### src/rtl/inst_sequencer.sv
// inst_sequencer: program buffer plus fetch/issue sequencer for the MPU datapath.
// Words are loaded into a small buffer while IDLE. Execution then presents them
// one at a time on inst/inst_valid and waits for exec_done on each.
// Supports single-step pausing, an overflow halt, a watchdog halt and abort.
//
// Ports:
//   clk, rst         clock; synchronous active-low reset
//   load_valid/data  program word offered; load_ready = buffer accepts this cycle
//   clear            empty program buffer (IDLE only)
//   start            begin execution at entry 0
//   step_mode, step  pause after each instruction; step pulse resumes
//   abort            return to IDLE from any state
//   exec_done        datapath consumed current instruction; overflow valid with it
//   inst, inst_valid instruction to datapath, held until exec_done
//   pc, prog_len     current index and number of loaded words
//   busy, done       not IDLE; one-cycle pulse when the last instruction completes
//   err_ovf, err_to  sticky halt causes (overflow, exec_done timeout)
module inst_sequencer #(
   parameter int unsigned DEPTH   = 16,
   parameter int unsigned TIMEOUT = 15
) (
   input  logic        clk,
   input  logic        rst,
   input  logic        load_valid,
   input  logic [15:0] load_data,
   output logic        load_ready,
   input  logic        clear,
   input  logic        start,
   input  logic        step_mode,
   input  logic        step,
   input  logic        abort,
   input  logic        exec_done,
   input  logic        overflow,
   output logic [15:0] inst,
   output logic        inst_valid,
   output logic [3:0]  pc,
   output logic [4:0]  prog_len,
   output logic        busy,
   output logic        done,
   output logic        err_ovf,
   output logic        err_to
);

   localparam int unsigned IW = 16;
   localparam int unsigned AW = (DEPTH > 1) ? $clog2(DEPTH) : 1;
   localparam int unsigned WW = $clog2(TIMEOUT + 1);
   localparam logic [4:0]    DEPTH_L = 5'(DEPTH);
   localparam logic [WW-1:0] WD_LAST = WW'(TIMEOUT - 1);

   typedef enum logic [2:0] {
      S_IDLE  = 3'd0,
      S_FETCH = 3'd1,
      S_ISSUE = 3'd2,
      S_PAUSE = 3'd3,
      S_HALT  = 3'd4
   } state_t;

   state_t state, state_nxt;

   logic [IW-1:0] buf_mem [DEPTH];
   logic          buf_we;

   logic [WW-1:0] wdog, wdog_d;
   logic [3:0]    pc_d;
   logic [IW-1:0] inst_d;
   logic [4:0]    prog_len_d;
   logic          inst_valid_d, busy_d, done_d, err_ovf_d, err_to_d, load_ready_d;

   logic start_ok_c;
   logic is_last_c;
   logic wd_expire_c;

   // start is honoured only with a non-empty buffer and no simultaneous clear
   assign start_ok_c  = start && !clear && (prog_len != 5'd0);
   assign is_last_c   = (5'(pc) == (prog_len - 5'd1));
   assign wd_expire_c = (wdog == WD_LAST);

   // State register
   always_ff @(posedge clk) begin
      if (!rst) state <= S_IDLE;
      else      state <= state_nxt;
   end

   // Next-state logic; abort overrides everything, including exec_done
   always_comb begin
      state_nxt = state;
      case (state)
         S_IDLE:  if (start_ok_c) state_nxt = S_FETCH;
         S_FETCH: state_nxt = S_ISSUE;
         S_ISSUE: begin
            if (exec_done) begin
               if (overflow)       state_nxt = S_HALT;
               else if (is_last_c) state_nxt = S_IDLE;
               else if (step_mode) state_nxt = S_PAUSE;
               else                state_nxt = S_FETCH;
            end else if (wd_expire_c) begin
               state_nxt = S_HALT;
            end
         end
         S_PAUSE: if (step || !step_mode) state_nxt = S_FETCH;
         S_HALT:  state_nxt = S_HALT;
         default: state_nxt = S_IDLE;
      endcase
      if (abort) state_nxt = S_IDLE;
   end

   // Output/datapath next values; status flags are derived from the next state
   always_comb begin
      pc_d       = pc;
      inst_d     = inst;
      prog_len_d = prog_len;
      wdog_d     = wdog;
      done_d     = 1'b0;
      err_ovf_d  = err_ovf;
      err_to_d   = err_to;
      buf_we     = 1'b0;
      case (state)
         S_IDLE: begin
            if (clear) begin
               prog_len_d = 5'd0;
            end else if (start_ok_c) begin
               pc_d = 4'd0;
            end else if (load_valid && load_ready) begin
               buf_we     = 1'b1;
               prog_len_d = prog_len + 5'd1;
            end
         end
         S_FETCH: begin
            if (!abort) begin
               inst_d = buf_mem[pc[AW-1:0]];
               wdog_d = '0;
            end
         end
         S_ISSUE: begin
            if (!abort) begin
               if (exec_done) begin
                  if (overflow)       err_ovf_d = 1'b1;
                  else if (is_last_c) done_d    = 1'b1;
                  else                pc_d      = pc + 4'd1;
               end else begin
                  // exec_done on the expiring cycle takes the branch above
                  wdog_d = wdog + WW'(1);
                  if (wd_expire_c) err_to_d = 1'b1;
               end
            end
         end
         default: begin
         end
      endcase
      if (abort && (state != S_IDLE)) begin
         err_ovf_d = 1'b0;
         err_to_d  = 1'b0;
      end
      inst_valid_d = (state_nxt == S_ISSUE);
      busy_d       = (state_nxt != S_IDLE);
      load_ready_d = (state_nxt == S_IDLE) && (prog_len_d < DEPTH_L);
   end

   // Registered outputs
   always_ff @(posedge clk) begin
      if (!rst) begin
         pc         <= 4'd0;
         inst       <= '0;
         prog_len   <= 5'd0;
         wdog       <= '0;
         inst_valid <= 1'b0;
         busy       <= 1'b0;
         done       <= 1'b0;
         err_ovf    <= 1'b0;
         err_to     <= 1'b0;
         load_ready <= 1'b1;
      end else begin
         pc         <= pc_d;
         inst       <= inst_d;
         prog_len   <= prog_len_d;
         wdog       <= wdog_d;
         inst_valid <= inst_valid_d;
         busy       <= busy_d;
         done       <= done_d;
         err_ovf    <= err_ovf_d;
         err_to     <= err_to_d;
         load_ready <= load_ready_d;
      end
   end

   // Program buffer write port; contents are not reset
   always_ff @(posedge clk) begin
      if (rst && buf_we) buf_mem[prog_len[AW-1:0]] <= load_data;
   end

endmodule

### config.mk
export PLATFORM = ihp-sg13g2
export DESIGN_NAME = inst_sequencer
export DESIGN_NICKNAME = d
export VERILOG_FILES = /design/src/rtl/inst_sequencer.sv
export SDC_FILE = /design/constraint.sdc
export NUM_CORES = 1
export LEC_CHECK = 0
export BUFFER_PORTS_ARGS = -buffer_cell sg13g2_buf_2
export CORE_MARGIN = 24
export CORE_UTILIZATION = 30
export CTS_CLUSTER_DIAMETER = 30
export DETAILED_ROUTE_END_ITERATION = 7
export GPL_TIMING_DRIVEN = 0
export PLACE_DENSITY = 0.57
export SYNTH_ARGS = -nofsm -noshare
export SYNTH_HDL_FRONTEND = slang
export SYNTH_SLANG_ARGS = --single-unit
### constraint.sdc
create_clock -name clk -period 1.7 [get_ports clk]
set_input_delay 0.085 -clock clk [delete_from_list [all_inputs] [get_ports clk]]
set_output_delay 0.085 -clock clk [all_outputs]
set_load 0.02 [all_outputs]
==> flow_summary.yaml, run 1 <==
synth:
  synth_cell_types: 33
  synth_area_um2: 25300
  yosysSeqAreaShare_pct: 57.0
  synth.avg_cell_area_um2: 26.4
  syn_inst: 955
  synth_seq_cells: 294
  yosys_warnings: 1
global_routing:
  track_usage_pct: 6.37
  grt_overflow_total: 0
  grt_pass1_vias: 9618
  grt_pass1_wl_um: 78800
  grt_antenna_before_repair: 0
  grt_max_degree: 17
detailed_routing:
  drc: 0
  dr.pass1.iters: 4
  wl_metal3_um: 27500
  ant_nets: 0
  viasPerCell: 5.66
  routedLengthmetal2_um: 27000
  dr_wl_metal4_um: 457
  vias: 8773
  first_iter_violations: 342
  wl_um: 55100
  wl_per_cell_um: 35.5
run:
  maxCapViolCount: 0
die:
  die_x_um: 338
  core-area_um2: 83300
  fp-row-count: 76
  n_tap_cell: 0
  initial_core_util_pct: 30.3
  die_h_um: 338
  die_area_um2: 114000
  io_pins: 57
sta:
  relSlewSlack_pct: 85.0
  setup_violations: 0
  hold-worst-slack_ps: 46.7
  post-route-min-period_ps: 1600
  final_hold_viol_count: 0
  timing.final.crit_share_pct: 93.9
  maxSlewViolCount: 0
  fmax_mhz: 626
  worst_pin_slew_ps: 376
  rsz0062_at_grt: "yes"
  drv_fanout: 1
  fin_skew_ps: 7.74
setup_path:
  cp_cell_sequence: "buf_1 -> buf_2 -> mux4_1 -> mux4_1 -> a22oi_1 -> inv_1"
  crit_cells: 6
  slowest_stage: "mux4_1"
  r2r_start: "pc[0]"
  worstSetupPathType: "reg2reg"
  cp-startpoint: "pc[0]"
  r2r_cells: 6
  crit_path_end_kind: "flip-flop"
  crit_path_end: "inst[8]"
  crit_path_frequent_cell: "mux4_1"
  crit_path_max_fanout: 8
  r2r_end: "inst[8]"
  required_ps: 1900
  cp.buffers_inverters: 3
  crit_family: "buffers and inverters"
  ff2ff_setup_slack_ps: 100
  startpoint_type: "flip-flop"
  slowest_delay_ps: 320
  crit_arrival_ps: 1800
power:
  pwr-share-clk_pct: 56.9
  cellLeakagePower_nw: 3340
  p_switching_mw: 3.77
  p_comb_share_pct: 2.5
  p_seq_share_pct: 40.5
  p_int_mw: 20.1
  ir_drop_mv: 12.0
  p_per_area_nw_per_um2: 688
  swShare_pct: 15.8
layout:
  n_fill_cell: 4777
  num-nets-final: 1512
  layoutNonFillerInstCount: 1551
  area_growth_pct: 37.5
  drive_above_1_share_pct: 18.8
  diodes: 0
  most-common-layout-cells: "294 x tiehi, 290 x dfrbpq_1, 257 x mux2_1, 117 x buf_16, 101 x buf_1"
  final_common_cell: "tiehi"
hold_path:
  min_path_type: "in2reg"
clocking:
  h-tree-depth: 4
  clk_latency_ps: 320
  cts_root_buf: "buf_16"
  cts_tree: "built"
  clk_pin_slew_worst_paths_ps: 20
  cts_buffers: 109
  cts.sinks: 294
  clockBufferDepth: 3
placed_design:
  io_buffers: 38
  dp_hpwl_um: 40500
  post-place-cells: 1343
  place.gp.congestion: 0.464
outcome:
  violations: "max-fanout violations"
  outcome: "complete, but fails checks"
==> power by group through the flow <==
stage          registers [mW]  clock network (mW)  logic [mW]
3_5_place_dp             9.75                   0       0.569
6_report                 9.68                13.6       0.607
4_1_cts                  9.69                13.7       0.591
2_1_floorplan            9.72                   0       0.436
3_3_place_gp             9.74                   0       0.548
5_1_grt                  9.69                14.0       0.667
==> worst reg2reg max path, stage delays in order (launching register included) <==
cell and delay, ps:
dfrbpq_2 240, buf_1 230, buf_2 310, mux4_1 330
mux4_1 240, a22oi_1 90, inv_1 40
==> synthesized netlist by cell type <==
cell type | instances | area, µm²
a21o_1 | 2 | 25.4
a21oi_1 | 11 | 99.8
a221oi_1 | 2 | 29.0
a22oi_1 | 21 | 228
and2_1 | 9 | 81.6
and3_1 | 1 | 12.7
and4_1 | 3 | 43.5
buf_1 | 62 | 450
buf_2 | 5 | 45.4
buf_4 | 24 | 348
buf_8 | 12 | 283
dfrbpq_1 | 294 | 14400
inv_1 | 34 | 185
mux2_1 | 257 | 4660
mux4_1 | 80 | 3050
nand2_1 | 26 | 189
nand2b_1 | 5 | 45.4
nand3_1 | 13 | 118
nand3b_1 | 1 | 12.7
nand4_1 | 7 | 76.2
nor2_1 | 21 | 152
nor2b_1 | 3 | 27.2
nor3_1 | 19 | 172
nor3_2 | 2 | 32.7
nor4_1 | 5 | 54.4
nor4_2 | 2 | 43.5
o21ai_1 | 15 | 136
or2_1 | 3 | 27.2
or3_1 | 4 | 50.8
or4_1 | 1 | 14.5
tiehi | 1 | 7.26
xnor2_1 | 8 | 116
xor2_1 | 2 | 29.0
==> worst min path at each step <==
stage / startpoint / end / slack [ps] / cells past startpoint
after floorplan: exec_done / wdog[0] / 250 / 3
after global placement: err_ovf / err_ovf / 300 / 2
after detailed placement: err_ovf / err_ovf / 300 / 2
after CTS: clear / prog_len[3] / 1 / 4
after global routing: load_data[5] / buf_mem[1][5] / 10 / 2
final: load_data[5] / buf_mem[1][5] / 50 / 2
==> flip-flops by register name (all words and copies together) (netlist names), 3 cells and up <==
signal / count
buf_mem: 256
inst: 16
prog_len: 5
pc: 4
wdog: 4
state: 3
==> logic make-up (layout without fill, tap and decap cells) <==
| family | Yosys count | count (layout) | share of synthesized area (%) |
|---|---|---|---|
| mux | 337 | 337 | 30.5 |
| flops | 294 | 294 | 57.0 |
| buf+inv | 137 | 440 | 5.20 |
| simple gates | 125 | 125 | 4.57 |
| compound gates | 51 | 51 | 2.05 |
| xor+xnor | 10 | 10 | 0.575 |
| other cells | 1 | 294 | 0.0287 |
==> timing repair <==
item | in CTS | in global routing
gates resized for setup | 64 | 46
endpoints found under the hold margin | 12 | 0
hold buffers | 4 | 0
setup buffers | 10 | 24
pin swaps | 4 | 14
setup endpoints to repair | 148 | 151
==> cell type report <==
class	count	area, µm²	area share (%)
Sequential cell	294	14400	41.5
Multi-Input combinational cell	523	9610	27.7
Clock buffer	124	5390	15.5
Tie cell	294	2130	6.15
Timing Repair Buffer	131	1440	4.15
Buffer	99	1220	3.52
Clock inverter	52	327	0.941
Inverter	34	189	0.544
==> through the flow <==
| stage | area (µm²) | power, mW | setup slack, ps | setup TNS [ps] | util [%] |
|---|---|---|---|---|---|
| after CTS | 34200 | 23.9 | 1.75 | 0 | 41.1 |
| after detailed placement | 28100 | 10.3 | -847 | -48820 | 33.8 |
| final | 34700 | 23.9 | 103 | 0 | 41.7 |
| after floorplan | 27400 | 10.2 | 138 | 0 | - |
| after global placement | 27700 | 10.3 | -455 | -6790 | 33.3 |
| after global routing | 34700 | 24.4 | -17.0 | -89.4 | 41.7 |
==> metal layers <==
| layer | vias up | GRT usage [%] | share of wire, % |
|---|---|---|---|
| Metal1 | 4649 | - | - |
| Metal4 | 2 | 0 | 0.83 |
| Metal2 | 4062 | 13.9 | 49 |
| Metal5 | - | 0.0572 | 0.25 |
| Metal3 | 60 | 11.7 | 50 |
Power figures use the tool's default switching activity.
==> run 2, diff against run 1 <==
ABC_AREA = 1   (was unset)
BUFFER_PORTS_ARGS = unset   (was -buffer_cell sg13g2_buf_2)
DONT_BUFFER_PORTS = 1   (was unset)
PLACE_DENSITY = 0.56   (was 0.57)
==> run 2 against run 1 <==
Effect of this change:
- the run still ends with max-fanout violations unresolved
- global-route usage up 1.9 points
- register-to-register slack worse by 40 ps
- clock skew down 0.96 ps
- fmax down 2.2%
- total power up 7.8%
- via count up 49%
- die area up 1.8%
- synthesized area up 2.1%
- flip-flop and latch count unchanged
- critical endpoint is now inst[12]
==> flow_summary.yaml, run 2 <==
synth:
  synth_seq_cells: 294
  synth_top_area_share_pct: 55.9
  synth.avg_cell_area_um2: 16.7
  yosysSeqAreaShare_pct: 55.9
  yosys.area.top_type: "dfrbpq_1"
  synth_most_common_cell: "o21ai_1"
  synth-main-ff-cell: "dfrbpq_1"
  syn_inst: 1543
  yosys_warnings: 1
  synth_common_cells: "301 x o21ai_1, 294 x dfrbpq_1, 211 x nand2_1, 131 x nand2_2, 129 x nand3_1"
  synth_area_um2: 25800
  yosys-top-cells-area: "dfrbpq_1 56%, o21ai_1 11%, nand2_1 5.9%"
  synth_cell_types: 28
clocking:
  cts_tree: "built"
  cts_root_buf: "buf_16"
  cts_buffers: 114
  cts.sinks: 294
  clk_pin_slew_worst_paths_ps: 20
  clk_latency_ps: 330
  h-tree-depth: 4
  clockBufferDepth: 3
setup_path:
  crit_path_max_fanout: 8
  crit_arrival_ps: 1830
  required_ps: 1900
  crit_path_frequent_cell: "buf_1"
  slowest_delay_ps: 270
  startpoint_type: "flip-flop"
  slowest_stage: "dfrbpq_1"
  worstSetupPathType: "reg2reg"
  cp_cell_sequence: "buf_1 -> buf_1 -> buf_2 -> buf_1 -> buf_2 -> a21oi_1 -> nand3_1 -> nand3_1 -> a21oi_1"
  crit_path_end_kind: "flip-flop"
die:
  io_pins: 57
  die_x_um: 341
  initial_core_util_pct: 30.6
  die_h_um: 341
  fp-row-count: 76
  die_area_um2: 116000
  n_tap_cell: 0
  core-area_um2: 84100
global_routing:
  grt_antenna_before_repair: 0
  grt_pass1_vias: 12810
  grt_max_degree: 17
  grt_overflow_total: 0
  grt_pass1_wl_um: 106000
  track_usage_pct: 8.27
sta:
  relSlewSlack_pct: 84.2
  final_hold_viol_count: 0
  timing.final.crit_share_pct: 96.0
  fmax_mhz: 613
  rsz0062_at_grt: "yes"
  maxSlewViolCount: 0
  drv_fanout: 1
  fin_skew_ps: 6.77
  setup_slack_ps: 68.0
  worst_pin_slew_ps: 397
  setup_violations: 0
  post-route-min-period_ps: 1630
power:
  ir_drop_mv: 13.4
  p_per_area_nw_per_um2: 678
  cellLeakagePower_nw: 3210
detailed_routing:
  ant_nets: 0
  drc: 0
  viasPerCell: 5.80
  dr.pass1.iters: 4
  vias: 13063
  first_iter_violations: 816
  wl_per_cell_um: 33.7
  wl_um: 75900
placed_design:
  io_buffers: 0
  dp_hpwl_um: 57500
  place.gp.congestion: 0.490
  place_area_um2: 28700
  dp_slack_ps: -1110
layout:
  num-nets-final: 2192
  n_fill_cell: 4921
  final_common_cell: "o21ai_1"
  largest_reg_flops: 256
  most-common-layout-cells: "301 x o21ai_1, 294 x tiehi, 286 x dfrbpq_1, 206 x nand2_1, 147 x buf_16"
  drive_above_1_share_pct: 23.2
  fin_area_um2: 38000
  diodes: 0
  area_growth_pct: 47.5
hold_path:
  min_path_type: "in2reg"
run:
  maxCapViolCount: 0
outcome:
  outcome: "complete, but fails checks"
  violations: "max-fanout violations"
-- run 2: cell count changes in the layout (fill, tap and decap cells not counted), moves of 18 or more --
cell / previous run / this run
o21ai_1: 15 / 301
mux2_1: 257 / 0
nand2_1: 22 / 206
nand2_2: 4 / 136
nand3_1: 13 / 129
nand2b_1: 5 / 98
mux4_1: 80 / 0
a21oi_1: 10 / 76
buf_8: 37 / 87
buf_16: 117 / 147
buf_1: 101 / 128
nor2_1: 20 / 43
dlygate4sd3_1: 4 / 22
-- run 2: path summary, 6_finish.rpt --
check | startpoint | endpoint | slack (ps) | cells after the start
hold reg to reg | buf_mem[13][0] | buf_mem[13][0] | 280 | 2
hold / removal | load_data[10] | buf_mem[3][10] | 50 | 2
setup / recovery | pc[2] | inst[12] | 70 | 9
setup reg to reg | pc[2] | inst[12] | 70 | 9
-- run 2: critical path, delay by kind of cell (launching register included) --
family | cells | cell delay (ps)
DFF | 1 | 270
AOI/OAI and AO/OA | 2 | 170
buffers and inverters | 5 | 850
and+or+nand+nor | 2 | 190
-- run 2: stage by stage --
step / utilization, % / total power [mW] / instances / setup TNS, ps / hold slack [ps]
4_1_cts: 43.4 / 25.7 / 2208 / 0 / 2.71
3_3_place_gp: 33.2 / 10.3 / 1836 / -55560 / 149
6_report: 45.2 / 25.8 / 2252 / 0 / 49.4
2_1_floorplan: - / 10.2 / 1836 / 0 / 146
5_1_grt: 45.2 / 26.2 / 2252 / -1840 / 29.3
3_5_place_dp: 34.2 / 10.3 / 1952 / -107920 / 149
-- run 2: report_power, final --
part	internal, mW	switching [mW]
sequential	9.66	0.0798
combinational	0.230	0.363
clock	11.6	3.86
-- run 2: metal layers --
metal	global-route usage [%]	up-vias	share of wire (%)	wire length [µm]
Metal1	-	6496	-	-
Metal2	19.6	6107	50	37800
Metal3	13.5	452	44	33700
Metal4	0.544	8	5.8	4370
Metal5	0	-	0.054	41
-- run 2: area by class of cell --
class | count | area [µm²] | area share (%)
Tie cell | 294 | 2130 | 5.61
Sequential cell | 294 | 14400 | 37.9
Inverter | 50 | 292 | 0.768
Timing Repair Buffer | 215 | 3210 | 8.44
Buffer | 123 | 1690 | 4.45
Multi-Input combinational cell | 1074 | 9760 | 25.7
Clock inverter | 62 | 401 | 1.05
Clock buffer | 140 | 6110 | 16.1
-- run 2: cells by family after synthesis --
family,count (synthesis),share of synthesized area [%]
AOI/OAI and AO/OA,419,15.2
buffers and inverters,174,6.40
other,1,0.0282
DFF,294,55.9
and+or+nand+nor,650,22.2
xor gates and xnor gates,5,0.282
-- run 2: repair_timing --
item,CTS,global route
endpoints found under the hold margin,91,0
setup endpoints to repair,276,251
pin swaps,16,29
setup buffers,33,46
hold buffers,22,0
resized for setup,161,157
==> run 3, diff against run 2 <==
CAP_MARGIN = 20   (was unset)
SETUP_SLACK_MARGIN = 0.15   (was unset)
==> run 3 against run 2 <==
Effect of this change:
- utilization up 5.0 points
- critical path depth up 7
- sequential share of layout area down 3.8 points
- flip-flop and latch count unchanged
- sequential power about the same
- largest power group unchanged
- non-clock buffer count up 97
- die area unchanged
- clock power about the same
- the flow finishes with violations (max-fanout violations, negative setup slack)
- combinational power up 13%
- register-to-register slack worse by 140 ps
- clock-buffer cell count unchanged
- clock skew up 0.95 ps
==> flow_summary.yaml, run 3 (synthesized netlist as in run 2, its figures left out) <==
outcome:
  outcome: "complete, but fails checks"
  violations: "max-fanout violations, negative setup slack"
die:
  n_tap_cell: 0
  die_x_um: 341
  core-area_um2: 84100
  die_h_um: 341
  die_area_um2: 116000
  initial_core_util_pct: 30.6
  fp-row-count: 76
  io_pins: 57
layout:
  most-common-layout-cells: "301 x o21ai_1, 294 x tiehi, 285 x dfrbpq_1, 218 x buf_16"
  layoutNonFillerInstCount: 2349
  diodes: 0
  drive_above_1_share_pct: 28.1
  area_growth_pct: 63.8
  num-nets-final: 2289
  final_common_cell: "o21ai_1"
  largest_reg_flops: 256
detailed_routing:
  viasPerCell: 5.95
  wl_um: 83900
  drc: 0
  routedLengthmetal2_um: 42300
  wl_metal3_um: 35000
  dr.pass1.iters: 5
  wl_per_cell_um: 35.7
  first_iter_violations: 1016
  vias: 13966
  ant_nets: 0
  dr_wl_metal4_um: 6530
global_routing:
  track_usage_pct: 8.63
  grt_pass1_wl_um: 110000
  metal4_usage_pct: 0.678
  grt.busiest_layer: "Metal2"
  gr-usage-metal2_pct: 20.8
  grt_antenna_before_repair: 0
  grt_overflow_total: 0
  grt_max_degree: 17
  grt_pass1_vias: 13120
  use_metal3_pct: 13.8
sta:
  final_hold_viol_count: 0
  worst_pin_slew_ps: 395
  tns_ps: -311
  post-route-min-period_ps: 1770
  drv_fanout: 1
  timing.final.crit_share_pct: 104
  fin_skew_ps: 7.72
  maxSlewViolCount: 0
  setup_violations: 15
  setup_slack_ps: -74.5
  relSlewSlack_pct: 84.2
  hold-worst-slack_ps: 51.1
  fmax_mhz: 564
  rsz0062_at_grt: "yes"
setup_path:
  worstSetupPathType: "reg2reg"
  crit_path_max_fanout: 5
  required_ps: 1870
  startpoint_type: "flip-flop"
  crit_arrival_ps: 1940
  crit_path_end_kind: "flip-flop"
clocking:
  clk_latency_ps: 330
  h-tree-depth: 4
  cts_buffers: 114
  cts_tree: "built"
  clockBufferDepth: 3
  cts_root_buf: "buf_16"
  cts.sinks: 294
  clk_pin_slew_worst_paths_ps: 20
placed_design:
  io_buffers: 0
  dp_hpwl_um: 57500
  place.gp.congestion: 0.490
  post-place-cells: 1952
  dp_slack_ps: -1110
power:
  finalPower_mw: 25.9
  p_seq_share_pct: 37.6
  pwr-share-clk_pct: 59.8
  swShare_pct: 17.0
  p_switching_mw: 4.40
  p_comb_share_pct: 2.6
  p_per_area_nw_per_um2: 614
  ir_drop_mv: 13.9
  cellLeakagePower_nw: 3090
  p_int_mw: 21.5
run:
  maxCapViolCount: 0
hold_path:
  min_path_type: "in2reg"
==> run 3: cell types whose count changed in the layout (fill, tap and decap cells not counted), moves of 14 or more <==
cell and change:
buf_2 -22, nand2_1 -35, buf_1 +14, buf_8 +40, buf_16 +71, nand2_2 +35
==> run 3: area by class of cell <==
cell class / instances / area (µm²)
Clock inverter: 62 / 401
Sequential cell: 294 / 14400
Inverter: 50 / 307
Tie cell: 294 / 2130
Buffer: 124 / 2490
Timing Repair Buffer: 311 / 6380
Multi-Input combinational cell: 1074 / 9970
Fill cell: 4445 / 41900
Clock buffer: 140 / 6110
==> run 3: stage by stage <==
stage               utilization, %  area (µm²)
global placement              33.2       27900
finish                        50.2       42200
global route                  50.2       42200
floorplan                        -       27900
CTS                           46.6       39200
detailed placement            34.2       28700
==> run 3: path summary, 6_finish.rpt <==
path / start / end / slack [ps] / cells after the start
worst max-delay path: prog_len[0] / buf_mem[7][1] / -70 / 16
worst min-delay path: load_data[10] / buf_mem[3][10] / 50 / 2
worst max register to register: prog_len[0] / buf_mem[7][1] / -70 / 16
worst min register to register: buf_mem[4][14] / buf_mem[4][14] / 280 / 2
==> run 3: worst max-delay path: stages (launching register included) <==
cell,delay [ps]
dfrbpq_2,210
buf_8,90
nor2_2,80
nand3_1,120
nand2_2,50
nand2_2,70
inv_4,40
buf_2,70
nand2_2,90
buf_1,100
nor2_2,70
buf_8,100
nand2_2,80
buf_2,120
buf_8,80
buf_2,90
o21ai_1,140
==> run 3: timing repair <==
item	CTS	global route
resized for setup	391	255
gates cloned	0	0
endpoints found under the setup margin	278	280
hold buffers	21	0
pin swaps	37	70
hold endpoints to repair	92	0
setup buffers	108	66
==> run 3: power by group through the flow <==
stage          sequential (mW)  clock, mW  combinational (mW)
2_1_floorplan             9.78          0               0.387
3_3_place_gp              9.79          0               0.497
3_5_place_dp              9.80          0               0.518
4_1_cts                   9.74       15.4               0.585
5_1_grt                   9.75       15.8               0.731
6_report                  9.74       15.5               0.668
==> run 3: per-layer routing <==
layer | share of wire, % | vias to the layer above
Metal1 | - | 6716
Metal2 | 50 | 6560
Metal3 | 42 | 676
Metal4 | 7.8 | 14
Metal5 | 0.13 | -
